`src/rtl/reg_bank_writer.sv`:
```
// reg_bank_writer: write side of an 8-entry register bank.
// A start command loads a target pointer and a burst count. Data beats then
// arrive over valid/ready and land in consecutive registers, wrapping 7 -> 0.
// All eight registers are driven out in parallel.
module reg_bank_writer #(
  parameter int unsigned           WIDTH     = 16,
  parameter logic [WIDTH-1:0]      RESET_VAL = '0
) (
  input  logic             clk,
  input  logic             reset,
  input  logic             start,
  input  logic [2:0]       wr_sel,
  input  logic [2:0]       wr_len,
  input  logic [WIDTH-1:0] in_data,
  input  logic             in_valid,
  output logic             in_ready,
  output logic             busy,
  output logic             done,
  output logic [WIDTH-1:0] reg0,
  output logic [WIDTH-1:0] reg1,
  output logic [WIDTH-1:0] reg2,
  output logic [WIDTH-1:0] reg3,
  output logic [WIDTH-1:0] reg4,
  output logic [WIDTH-1:0] reg5,
  output logic [WIDTH-1:0] reg6,
  output logic [WIDTH-1:0] reg7
);

  typedef enum logic {IDLE, ACTIVE} state_t;

  state_t           state_q, state_d;
  logic [2:0]       ptr_q, ptr_d;
  logic [2:0]       cnt_q, cnt_d;
  logic             done_q, done_d;
  logic             wr_en;
  logic [WIDTH-1:0] bank_q [8];

  // Control state register
  always_ff @(posedge clk) begin
    if (reset) begin
      state_q <= IDLE;
      ptr_q   <= '0;
      cnt_q   <= '0;
      done_q  <= 1'b0;
    end else begin
      state_q <= state_d;
      ptr_q   <= ptr_d;
      cnt_q   <= cnt_d;
      done_q  <= done_d;
    end
  end

  // Next-state logic: accept start in IDLE, count beats in ACTIVE
  always_comb begin
    state_d = state_q;
    ptr_d   = ptr_q;
    cnt_d   = cnt_q;
    done_d  = 1'b0;
    wr_en   = 1'b0;
    case (state_q)
      IDLE: begin
        if (start) begin
          state_d = ACTIVE;
          ptr_d   = wr_sel;
          cnt_d   = wr_len;
        end
      end
      ACTIVE: begin
        if (in_valid) begin
          wr_en = 1'b1;
          ptr_d = ptr_q + 3'd1;  // natural 3-bit wrap 7 -> 0
          if (cnt_q == 3'd0) begin
            state_d = IDLE;
            done_d  = 1'b1;
          end else begin
            cnt_d = cnt_q - 3'd1;
          end
        end
      end
      default: state_d = IDLE;
    endcase
  end

  // Register bank: one entry written per accepted beat
  always_ff @(posedge clk) begin
    if (reset) begin
      for (int i = 0; i < 8; i++) bank_q[i] <= RESET_VAL;
    end else if (wr_en) begin
      bank_q[ptr_q] <= in_data;
    end
  end

  // Handshake/status come straight from registered state
  assign in_ready = (state_q == ACTIVE);
  assign busy     = (state_q == ACTIVE);
  assign done     = done_q;

  assign reg0 = bank_q[0];
  assign reg1 = bank_q[1];
  assign reg2 = bank_q[2];
  assign reg3 = bank_q[3];
  assign reg4 = bank_q[4];
  assign reg5 = bank_q[5];
  assign reg6 = bank_q[6];
  assign reg7 = bank_q[7];

endmodule

```
`config.mk`:
```
export PLATFORM = asap7
export DESIGN_NAME = reg_bank_writer
export DESIGN_NICKNAME = d
export VERILOG_FILES = /design/src/rtl/reg_bank_writer.sv
export SDC_FILE = /design/constraint.sdc
export NUM_CORES = 1
export LEC_CHECK = 0
export BUFFER_PORTS_ARGS = -buffer_cell BUFx2_ASAP7_75t_R
export CAP_MARGIN = 10
export CORE_MARGIN = 0.5
export CORE_UTILIZATION = 38
export CORNER = BC
export CTS_BUF_LIST = BUFx2_ASAP7_75t_R
export DETAILED_ROUTE_END_ITERATION = 7
export HOLD_SLACK_MARGIN = 3.0
export PLACE_DENSITY = 0.62
export SLEW_MARGIN = 20
export SYNTH_ARGS = -nofsm -noshare
export SYNTH_HDL_FRONTEND = slang
export SYNTH_SLANG_ARGS = --single-unit
```
`constraint.sdc`:
```
# times in ps, capacitances in fF
create_clock -name clk -period 173 [get_ports clk]
set_clock_uncertainty 10 [all_clocks]
set_input_delay 34.6 -clock clk [delete_from_list [all_inputs] [get_ports clk]]
set_output_delay 34.6 -clock clk [all_outputs]
set_load 0.5 [all_outputs]
```
==> metrics.log, run 1 <==
[metrics] overall routed net length: 2230 µm
[metrics] global routing usage summed across all routing layers: 0.0956
[metrics] wl on M2: 920 µm
[metrics] cell with the most instances on the worst path: BUFx3_ASAP7_75t_R
[metrics] arithmetic-cell share of the synthesized area counting full adders, half adders and majority gates: 0
[metrics] clock latency at the later pin of the worst-skew pair: between 50 and 60 ps
[metrics] fraction of the mapped netlist area in simple logic gates: 0.142
[metrics] M3 layer wire length in the routed design: ~1000 µm
[metrics] core outline area: ~220 µm²
[metrics] total number of vias: just over 7,000
[metrics] kind of start point of the critical path: register
[metrics] clock tree from TritonCTS: done
[metrics] critical path capture point type: register
[metrics] io pins: 157
[metrics] number of global-route vias before repair: 5,883
[metrics] type of the worst setup path: reg -> reg
[metrics] post-CTS clock slew at the launch and capture registers of the worst setup and hold paths: 25 ps
[metrics] final estimated routing congestion in global placement: roughly 0.56
[metrics] result of the run: complete, but fails checks
[metrics] wire length of the first global-routing pass: 3090 µm
[metrics] count of antenna-violating nets left after detailed routing: 0
[metrics] peak ir drop on the vdd network: 4800 µV
[metrics] horizontal extent of the die: 16.1 µm
[metrics] Hold Fails Final Rpt: 0
[metrics] vertical die dimension: roughly 16 µm
[metrics] Yosys warnings: 1
[metrics] Placement Setup Slack: -9.33 ps
[metrics] total instance count after detailed placement: between 900 and 1,000
[metrics] slowest CP cell: OR5x1_ASAP7_75t_R
[metrics] commonest register cell after synthesis: DFFHQNx1_ASAP7_75t_R
[metrics] unrepaired setup endpoints after global routing: yes
[metrics] proportion of netlist area held by the largest area contributor: 0.458
[metrics] highest net fanout along the worst path: 12
[metrics] via/cell ratio: 6.28
[metrics] num rows: 55
[metrics] average wire per cell in the routed design: approximately 1.9 µm
[metrics] initial core utilization: 0.388
[metrics] Port Buffers: 156
[metrics] Final Worst Setup Slack: -10.2 ps
[metrics] number of cells in the finished layout apart from fillers: 1,150
[metrics] number of max-cap violations: 0
[metrics] Distinct cells, synth: 29
[metrics] GR Overflow Total: 0
[metrics] violated checks: negative setup slack
[metrics] complex-gate fraction of the synthesized area: 0.263
[metrics] H-tree level count: 4
[metrics] data arrival time of the critical path: 224 ps
[metrics] synthesized flop and latch total: 136
[metrics] CP cell instances: BUFx3 -> BUFx3 -> OR5x1 -> BUFx6f -> OAI21x1 -> OA21x2
[metrics] proportion of synthesized flip-flops having asynchronous set or reset: 0
[metrics] Total Nets Final: roughly 1,100
[metrics] combinational family with the most area after synthesis: compound AO/OA/AOI/OAI gates
[metrics] Diodes inserted: 0
[metrics] total clock buffers created by CTS: 17
[metrics] uppermost layer routed: M5
[metrics] number of standard cells after synthesis: 681
[metrics] ratio of total power to cell area: 17,800 nW/µm²
[metrics] first-pass iteration count of the detailed router: 3
[metrics] syn nets: between 700 and 800
[metrics] final period utilization: 1.06
[metrics] DIE AREA: 259 µm²
[metrics] fmax: 5460 MHz
[metrics] transition time of the tightest slew-check pin: 89.0 ps
[metrics] clock sinks: 136
[metrics] netlist area before placement: 86.5 µm²
[metrics] final setup vio count: 57
[metrics] largest area contributor in the synthesized netlist: DFFHQNx1_ASAP7_75t_R
[metrics] drc violations: 0
[metrics] clk buf depth: 2
[metrics] M4 wire len: 201 µm
[metrics] Final Max Tran Viols: 0
[metrics] sequential-to-total area share from yosys stat: 0.458
[metrics] maximum cell stage delay along the critical path: about 41 ps
[metrics] library cell used as clock root buffer: BUFx2_ASAP7_75t_R
[metrics] Syn Area/Cell: 0.127 µm²
[metrics] leading post-synthesis cells by instance count: DFFHQNx1_ASAP7_75t_R (136), INVx1_ASAP7_75t_R (136), OA21x2_ASAP7_75t_R (81)
[metrics] Syn-to-layout area delta: 39.9%
[metrics] HPWL after detailed placement: 1370 µm
[metrics] ratio of cells with drive above 1 in the final layout: 0.500
[metrics] cell leakage power: 96.6 nW
[metrics] post-route minimum period: 183 ps
[metrics] class of the most critical hold timing path: in -> reg
[metrics] area share of xor/xnor cells in the synthesized design: 0.00185
[metrics] Detailed Route Iter0 Violations: approximately 120
[metrics] pin count of the biggest net entering global routing: 36
[metrics] CP required: 214 ps
[metrics] Max-Slew Margin vs Limit: 0.722
[metrics] cells taking the most area after synthesis: DFFHQNx1_ASAP7_75t_R (46%), OAI21x1_ASAP7_75t_R (11%), OA21x2_ASAP7_75t_R (9.6%), INVx1_ASAP7_75t_R (6.9%), AND3x1_ASAP7_75t_R (5.4%)
registers in the layout (all words and copies together) (netlist names):
name	count
ptr_q	3
done	1
busy	1
bank_q	128
cnt_q	3
routing by layer:
metal / vias up / global-route usage
M4: 101 / 0.0306
M2: 3824 / 0.241
M6: 0 / 0
M5: 0 / 0.0242
M7: - / 0
M3: 428 / 0.174
M1: 2870 / -
logic make-up (layout without fill, tap and decap cells):
| group | Yosys count | after routing |
|---|---|---|
| buf+inv | 192 | 548 |
| simple gates | 135 | 138 |
| flops | 136 | 136 |
| compound gates | 217 | 217 |
| xor+xnor | 1 | 1 |
report_power, final:
group | switching (W) | internal, W
Combinational | 0.000154 | 0.000159
Clock | 0.000418 | 0.000201
Sequential | 0.0000141 | 0.00121
Total | 0.000587 | 0.00157
per-stage QoR:
stage	total power [W]	area [µm²]	TNS, ps	util	hold WS (ps)
final	0.00216	121	-198	0.543	7.68
after global routing	0.00221	121	-781	0.543	3.91
after CTS	0.00211	109	-116	0.488	3.03
after detailed placement	0.00150	101	-625	0.453	31.2
after global placement	0.00150	101	-473	0.453	32.2
after floorplan	0.00141	86.8	-362	-	29.1
critical path, delay by kind of cell (launching register included):
family                 cells  cell delay, ps
AOI/OAI and AO/OA          2              25
buffers and inverters      3              56
DFF                        1              40
and+or+nand+nor            1              41
cell usage in the layout, fill, tap and decap left out, types with 4 or more instances in the layout:
| master | instances |
|---|---|
| NOR2x1_ASAP7_75t_R | 50 |
| AND3x1_ASAP7_75t_R | 53 |
| AND4x1_ASAP7_75t_R | 5 |
| BUFx4f_ASAP7_75t_R | 5 |
| DFFHQNx1_ASAP7_75t_R | 135 |
| BUFx3_ASAP7_75t_R | 242 |
| AND2x2_ASAP7_75t_R | 5 |
| NAND2x2_ASAP7_75t_R | 4 |
| INVx2_ASAP7_75t_R | 6 |
| BUFx2_ASAP7_75t_R | 123 |
| OAI21x1_ASAP7_75t_R | 80 |
| AO21x1_ASAP7_75t_R | 51 |
| BUFx6f_ASAP7_75t_R | 29 |
| INVx1_ASAP7_75t_R | 134 |
| OA21x2_ASAP7_75t_R | 81 |
final cells by class:
type                            instances  area [µm²]
Tap cell                              110        3.21
Clock buffer                           25        1.82
Multi-Input combinational cell        356        35.8
Sequential cell                       136        39.7
Timing Repair Buffer                  379        34.1
Inverter                              139        6.20
Fill cell                            1198         102
Clock inverter                          5       0.335
timing repair:
action | 4_1_cts | 5_1_grt
hold buffers | 38 | 12
gates resized for setup | 11 | 141
setup buffers | 27 | 85
endpoints found under the hold margin | 132 | 39
pin swaps | 2 | 8
setup endpoints to repair | 87 | 243
gates cloned | 2 | 17
worst paths after layout:
| kind | from | slack, ps | depth (start not counted) | to |
|---|---|---|---|---|
| hold reg to reg | cnt_q[2] | 32 | 1 | done |
| setup / recovery | busy | -10 | 6 | bank_q[3][1] |
| hold / removal | in_data[9] | 8 | 4 | bank_q[2][9] |
| setup reg to reg | busy | -10 | 6 | bank_q[3][1] |
Note: power is estimated with default switching activity, not from simulation.
==> run 2, diff against run 1 <==
SKIP_CTS_REPAIR_TIMING = 1   (was unset)
==> run 2 against run 1 <==
The flow still finishes with violations (negative setup slack). First-iteration DRC count up 3.4%. Worst hold slack worse by 1.4 ps. Via count fell by 1.4%. Combinational power decreased by 6.4%. Critical path type is now reg -> out. Routed wire length up 0.63%. Critical endpoint is now busy. Non-clock buffer count is 5 lower. Sequential power is essentially flat. Fmax decreased by 5.6%. Sequential share of layout area increased by 0.34 points. Utilization fell by 0.56 points.
==> metrics.log, run 2 (synthesized netlist as in run 1, its figures left out) <==
[metrics] result of the run: complete, but fails checks (unchanged)
[metrics] violated checks: negative setup slack (unchanged)
[metrics] Non-Filler Cell Area, Final: 120 µm² (was 121 µm²)
[metrics] drc violations: 0 (unchanged)
[metrics] total clock buffers created by CTS: 17 (unchanged)
[metrics] number of global-route vias before repair: 5,523 (was 5,883)
[metrics] fmax: 5150 MHz (was 5460 MHz)
[metrics] via/cell ratio: 6.23 (was 6.28)
[metrics] wire length of the first global-routing pass: 2940 µm (was 3090 µm)
[metrics] vertical die dimension: 16.1 µm (unchanged)
[metrics] combined area of the multi-input logic cells: 35.5 µm² (was 35.8 µm²)
[metrics] clock sinks: 136 (unchanged)
[metrics] clock latency at the later pin of the worst-skew pair: 58 ps (was 57 ps)
[metrics] final estimated routing congestion in global placement: 0.557 (unchanged)
[metrics] transition time of the tightest slew-check pin: 65.1 ps (was 89.0 ps)
[metrics] global routing usage summed across all routing layers: 0.0912 (was 0.0956)
[metrics] share of the core filled with cells: 0.538 (was 0.543)
[metrics] Diodes inserted: 0 (unchanged)
[metrics] unrepaired setup endpoints after global routing: yes (unchanged)
[metrics] clock tree from TritonCTS: done (unchanged)
[metrics] number of max-cap violations: 0 (unchanged)
[metrics] total area of sequential cells: 39.7 µm² (unchanged)
[metrics] CP required: 128 ps (was 214 ps)
[metrics] core outline area: 223 µm² (unchanged)
[metrics] Biggest register: bank_q (unchanged)
[metrics] total number of vias: 7,119 (was 7,223)
[metrics] final period utilization: 1.12 (was 1.06)
[metrics] count of antenna-violating nets left after detailed routing: 0 (unchanged)
[metrics] Final Worst Setup Slack: -21.2 ps (was -10.2 ps)
[metrics] ratio of cells with drive above 1 in the final layout: 0.497 (was 0.500)
[metrics] flip-flop count of the largest register after layout: 128 (unchanged)
[metrics] biggest registers after layout: bank_q: 128 flops, cnt_q: 3 flops, ptr_q: 3 flops (unchanged)
[metrics] pin count of the biggest net entering global routing: 36 (unchanged)
[metrics] type of the worst setup path: reg -> out (was reg -> reg)
[metrics] H-tree level count: 4 (unchanged)
[metrics] first-pass iteration count of the detailed router: 3 (unchanged)
[metrics] total instance count after detailed placement: 940 (unchanged)
[metrics] cell leakage power: 95.1 nW (was 96.6 nW)
[metrics] io pins: 157 (unchanged)
[metrics] HPWL after detailed placement: 1370 µm (unchanged)
[metrics] ratio of total power to cell area: 17,800 nW/µm² (about the same)
[metrics] most common cell after layout, fill and taps aside: BUFx3_ASAP7_75t_R (unchanged)
[metrics] area after detailed placement: 101 µm² (unchanged)
[metrics] highest net fanout along the worst path: 6 (was 12)
[metrics] average wire per cell in the routed design: 1.96 µm (was 1.94 µm)
[metrics] clk buf depth: 2 (unchanged)
[metrics] data arrival time of the critical path: 150 ps (was 224 ps)
[metrics] total of fill cells in the finished design: 1,212 (was 1,198)
[metrics] post-route minimum period: 194 ps (was 183 ps)
[metrics] initial core utilization: 0.388 (unchanged)
[metrics] kind of start point of the critical path: register (unchanged)
[metrics] horizontal extent of the die: 16.1 µm (unchanged)
[metrics] library cell used as clock root buffer: BUFx2_ASAP7_75t_R (unchanged)
[metrics] Final Max Tran Viols: 0 (unchanged)
[metrics] Setup crit start: busy (unchanged)
[metrics] num rows: 55 (unchanged)
[metrics] Hold Fails Final Rpt: 0 (unchanged)
[metrics] DIE AREA: 259 µm² (unchanged)
[metrics] GR Overflow Total: 0 (unchanged)
[metrics] Max-Slew Margin vs Limit: 0.797 (was 0.722)
[metrics] Port Buffers: 156 (unchanged)
[metrics] critical hold path startpoint: in_data[2] (was in_data[9])
[metrics] Total Nets Final: 1,048 (was 1,055)
[metrics] final setup vio count: 75 (was 57)
[metrics] most frequent cells in the layout: BUFx3_ASAP7_75t_R (232), INVx1_ASAP7_75t_R (135), DFFHQNx1_ASAP7_75t_R (135), BUFx2_ASAP7_75t_R (132), OA21x2_ASAP7_75t_R (81) (was BUFx3_ASAP7_75t_R (242), DFFHQNx1_ASAP7_75t_R (135), INVx1_ASAP7_75t_R (134), BUFx2_ASAP7_75t_R (123), OA21x2_ASAP7_75t_R (81))
[metrics] Detailed Route Iter0 Violations: 123 (was 119)
[metrics] overall routed net length: 2240 µm (was 2230 µm)
[metrics] critical path capture point type: primary output (was register)
[metrics] Syn-to-layout area delta: 38.5% (was 39.9%)
[metrics] launch instance of the worst register-to-register path: ptr_q[0] (was busy)
[metrics] class of the most critical hold timing path: in -> reg (unchanged)
[metrics] post-CTS clock slew at the launch and capture registers of the worst setup and hold paths: 25 ps (about the same)
[metrics] peak ir drop on the vdd network: 4750 µV (was 4800 µV)
[metrics] total negative slack: -368 ps (was -198 ps)
[metrics] number of cells in the finished layout apart from fillers: 1,143 (was 1,150)
[run 2: cell count changes in the layout (fill, tap and decap cells not counted), moves of 2 or more]
cell,previous run,this run
BUFx6f_ASAP7_75t_R,29,31
BUFx3_ASAP7_75t_R,242,232
BUFx12f_ASAP7_75t_R,2,0
BUFx4f_ASAP7_75t_R,5,2
BUFx2_ASAP7_75t_R,123,132
[run 2: area by class of cell]
| cell class | instances | area share |
|---|---|---|
| Multi-Input combinational cell | 354 | 0.296 |
| Timing Repair Buffer | 374 | 0.277 |
| Tap cell | 110 | 0.0268 |
| Inverter | 139 | 0.0515 |
| Sequential cell | 136 | 0.331 |
| Clock inverter | 5 | 0.00280 |
| Clock buffer | 25 | 0.0152 |
[run 2: worst paths after layout]
check	end	slack, ps	cells past startpoint
setup reg to reg	bank_q[3][4]	-8	5
hold / removal	bank_q[6][2]	6	3
hold reg to reg	done	32	1
setup / recovery	busy	-21	4
[run 2: through the flow]
| step | hold WS, ps | setup WS [ps] | total power [W] |
|---|---|---|---|
| finish | 6.27 | -21.2 | 0.00213 |
| global route | 3.31 | -28.3 | 0.00219 |
| CTS | -22.3 | -28.2 | 0.00208 |
| detailed placement | 31.2 | -9.33 | 0.00150 |
| global placement | 32.2 | -6.87 | 0.00150 |
| floorplan | 29.1 | -8.15 | 0.00141 |
[run 2: power breakdown]
part           leakage [nW]  internal, W  total, W  switching, W
combinational          71.4     0.000144  0.000293      0.000150
sequential             22.4      0.00121   0.00122     0.0000141
clock                  1.30     0.000201  0.000615      0.000414
[run 2: routing by layer]
layer | up-vias | global-route usage | routed length, µm
M4 | 96 | 0.0318 | 198
M5 | 0 | 0.0247 | 59
M1 | 2854 | - | -
M2 | 3785 | 0.231 | 924
M6 | 0 | 0 | 0
M3 | 384 | 0.162 | 1060
M7 | - | 0 | 0
[run 2: critical path: stages, from the launching register on]
cell,delay [ps]
DFFHQNx1_ASAP7_75t_R,41
BUFx3_ASAP7_75t_R,17
INVx3_ASAP7_75t_R,6
BUFx6f_ASAP7_75t_R,13
BUFx3_ASAP7_75t_R,13
==> run 3, diff against run 2 <==
SETUP_SLACK_MARGIN = 5.0   (was unset)
==> run 3 against run 2 <==
The flow still finishes with violations (negative setup slack). Flip-flop and latch count unchanged. Die area unchanged. First-iteration DRC count down 19%. Sequential power about the same. Cell area up 2.8%. Total power up 1.9%. Count of clock-buffer cells in the layout down 6. Final cell count up 2.2%. Via count up 5.0%. Setup slack worse by 2.9 ps. Critical path depth unchanged. Critical endpoint is now in_ready. Largest power group unchanged. Highest routed layer unchanged.
==> metrics.log, run 3 (synthesized netlist as in run 1, its figures left out) <==
[metrics] result of the run: complete, but fails checks (unchanged)
[metrics] violated checks: negative setup slack (unchanged)
[metrics] class of the most critical hold timing path: in -> reg (unchanged)
[metrics] Biggest register: bank_q (unchanged)
[metrics] wire length of the first global-routing pass: 2990 µm (was 2940 µm)
[metrics] CP Buf/Inv Count: 4 (unchanged)
[metrics] clock latency at the later pin of the worst-skew pair: 60 ps (was 58 ps)
[metrics] horizontal extent of the die: 16.1 µm (unchanged)
[metrics] number of global-route vias before repair: 5,770 (was 5,523)
[metrics] most common cell after layout, fill and taps aside: BUFx3_ASAP7_75t_R (unchanged)
[metrics] type of the worst setup path: reg -> out (unchanged)
[metrics] ratio of cells with drive above 1 in the final layout: 0.511 (was 0.497)
[metrics] final setup vio count: 100 (was 75)
[metrics] DIE AREA: 259 µm² (unchanged)
[metrics] io pins: 157 (unchanged)
[metrics] global routing usage summed across all routing layers: 0.0926 (was 0.0912)
[metrics] clk buf depth: 2 (unchanged)
[metrics] clock tree from TritonCTS: done (unchanged)
[metrics] average wire per cell in the routed design: 2.02 µm (was 1.96 µm)
[metrics] H-tree level count: 4 (unchanged)
[metrics] drc violations: 0 (unchanged)
[metrics] peak ir drop on the vdd network: 4680 µV (was 4750 µV)
[metrics] CP cell instances: BUFx3 -> INVx3 -> BUFx6f -> BUFx3 (unchanged)
[metrics] post-CTS clock slew at the launch and capture registers of the worst setup and hold paths: 26 ps (was 25 ps)
[metrics] Final Max Tran Viols: 0 (unchanged)
[metrics] critical path capture point type: primary output (unchanged)
[metrics] num rows: 55 (unchanged)
[metrics] slowest CP cell: DFFHQNx1_ASAP7_75t_R (unchanged)
[metrics] area after detailed placement: 101 µm² (about the same)
[metrics] Diodes inserted: 0 (unchanged)
[metrics] total number of vias: 7,478 (was 7,119)
[metrics] final period utilization: 1.14 (was 1.12)
[metrics] launch instance of the worst register-to-register path: ptr_q[1] (was ptr_q[0])
[metrics] Final Worst Setup Slack: -24.0 ps (was -21.2 ps)
[metrics] data arrival time of the critical path: 152 ps (was 150 ps)
[metrics] library cell used as clock root buffer: BUFx2_ASAP7_75t_R (unchanged)
[metrics] most frequent cells in the layout: BUFx3_ASAP7_75t_R (266), INVx1_ASAP7_75t_R (134), DFFHQNx1_ASAP7_75t_R (134), BUFx2_ASAP7_75t_R (109), OA21x2_ASAP7_75t_R (81) (was BUFx3_ASAP7_75t_R (232), INVx1_ASAP7_75t_R (135), DFFHQNx1_ASAP7_75t_R (135), BUFx2_ASAP7_75t_R (132), OA21x2_ASAP7_75t_R (81))
[metrics] Port Buffers: 156 (unchanged)
[metrics] Total Nets Final: 1,073 (was 1,048)
[metrics] core outline area: 223 µm² (unchanged)
[metrics] clock sinks: 136 (unchanged)
[metrics] flip-flop count of the largest register after layout: 128 (unchanged)
[metrics] total clock buffers created by CTS: 17 (unchanged)
[metrics] vertical die dimension: 16.1 µm (unchanged)
[metrics] kind of start point of the critical path: register (unchanged)
[metrics] Syn-to-layout area delta: 42.3% (was 38.5%)
[metrics] overall routed net length: 2360 µm (was 2240 µm)
[metrics] ratio of total power to cell area: 17,600 nW/µm² (was 17,800 nW/µm²)
[metrics] crit-path leading delay family: buffers and inverters (unchanged)
[metrics] cell leakage power: 99.2 nW (was 95.1 nW)
[metrics] count of antenna-violating nets left after detailed routing: 0 (unchanged)
[metrics] highest net fanout along the worst path: 6 (unchanged)
[metrics] Sequential Power Share: 0.564 (was 0.574)
[metrics] share of the core filled with cells: 0.553 (was 0.538)
[metrics] cell-internal power: 0.00156 W (was 0.00155 W)
[metrics] fmax: 5080 MHz (was 5150 MHz)
[metrics] CP required: 128 ps (about the same)
[metrics] Hold Fails Final Rpt: 0 (unchanged)
[metrics] switching share of power: 0.283 (was 0.271)
[metrics] cell with the most instances on the worst path: BUFx3_ASAP7_75t_R (unchanged)
[metrics] part of the power in the clock network: 0.280 (was 0.289)
[metrics] critical hold path startpoint: reset (was in_data[2])
[metrics] HPWL after detailed placement: 1390 µm (was 1370 µm)
[metrics] unrepaired setup endpoints after global routing: yes (unchanged)
[metrics] Detailed Route Iter0 Violations: 100 (was 123)
[metrics] post-route minimum period: 197 ps (was 194 ps)
[metrics] maximum cell stage delay along the critical path: 42 ps (was 41 ps)
[metrics] via/cell ratio: 6.40 (was 6.23)
[metrics] transition time of the tightest slew-check pin: 67.7 ps (was 65.1 ps)
[metrics] pin count of the biggest net entering global routing: 31 (was 36)
[metrics] final estimated routing congestion in global placement: 0.558 (was 0.557)
[metrics] first-pass iteration count of the detailed router: 4 (was 3)
[metrics] biggest registers after layout: bank_q: 128 flops, cnt_q: 3 flops, ptr_q: 3 flops (unchanged)
[metrics] initial core utilization: 0.388 (unchanged)
[metrics] Non-Filler Cell Area, Final: 123 µm² (was 120 µm²)
[metrics] GR Overflow Total: 0 (unchanged)
[metrics] number of max-cap violations: 0 (unchanged)
[metrics] NetSw: 0.000614 W (was 0.000578 W)
[metrics] Max-Slew Margin vs Limit: 0.788 (was 0.797)
[metrics] Setup crit start: busy (unchanged)
[metrics] part of the power in combinational logic: 0.157 (was 0.138)
==> run 3: tightest hold or removal path, stage by stage <==
cell and delay [ps]:
BUFx4_ASAP7_75t_R 18, INVx2_ASAP7_75t_R 7, BUFx3_ASAP7_75t_R 17, AND3x1_ASAP7_75t_R 13
==> run 3: layout make-up <==
class / count / area [µm²]
multi-input cells: 358 / 36.2
clock inverters: 11 / 0.729
fillers: 1233 / 99.8
flip-flops and latches: 136 / 39.7
repair buffers: 395 / 35.8
well taps: 110 / 3.21
clock buffers: 19 / 1.39
inverters: 139 / 6.21
==> run 3: path summary, 6_finish.rpt <==
| path | end | slack (ps) | cells after the start |
|---|---|---|---|
| max | in_ready | -24 | 4 |
| min | done | 9 | 4 |
| max reg2reg | bank_q[4][0] | -11 | 6 |
| min reg2reg | done | 34 | 1 |
==> run 3: per-stage QoR <==
step	setup TNS, ps	worst slack [ps]	hold slack (ps)	total power, W	std cells
final	-534	-24.0	8.55	0.00217	1168
after global routing	-1315	-32.9	4.06	0.00222	1168
after CTS	-216	-29.9	-22.4	0.00206	970
after detailed placement	-379	-7.25	31.4	0.00150	940
after global placement	-352	-6.88	32.1	0.00150	940
after floorplan	-322	-8.11	29.1	0.00141	681
==> run 3: layer usage <==
metal	GRT usage	wire length (µm)	vias to the layer above
M3	0.160	1130	516
M5	0.0241	58	0
M7	0	0	-
M2	0.241	936	3956
M4	0.0320	229	98
M6	0	0	0
M1	-	-	2908
==> run 3: power by group through the flow <==
stage          clock (W)  combinational, W  sequential [W]
2_1_floorplan          0          0.000139         0.00127
3_3_place_gp           0          0.000226         0.00127
3_5_place_dp           0          0.000226         0.00127
4_1_cts         0.000612          0.000226         0.00123
5_1_grt         0.000647          0.000351         0.00123
6_report        0.000607          0.000340         0.00122
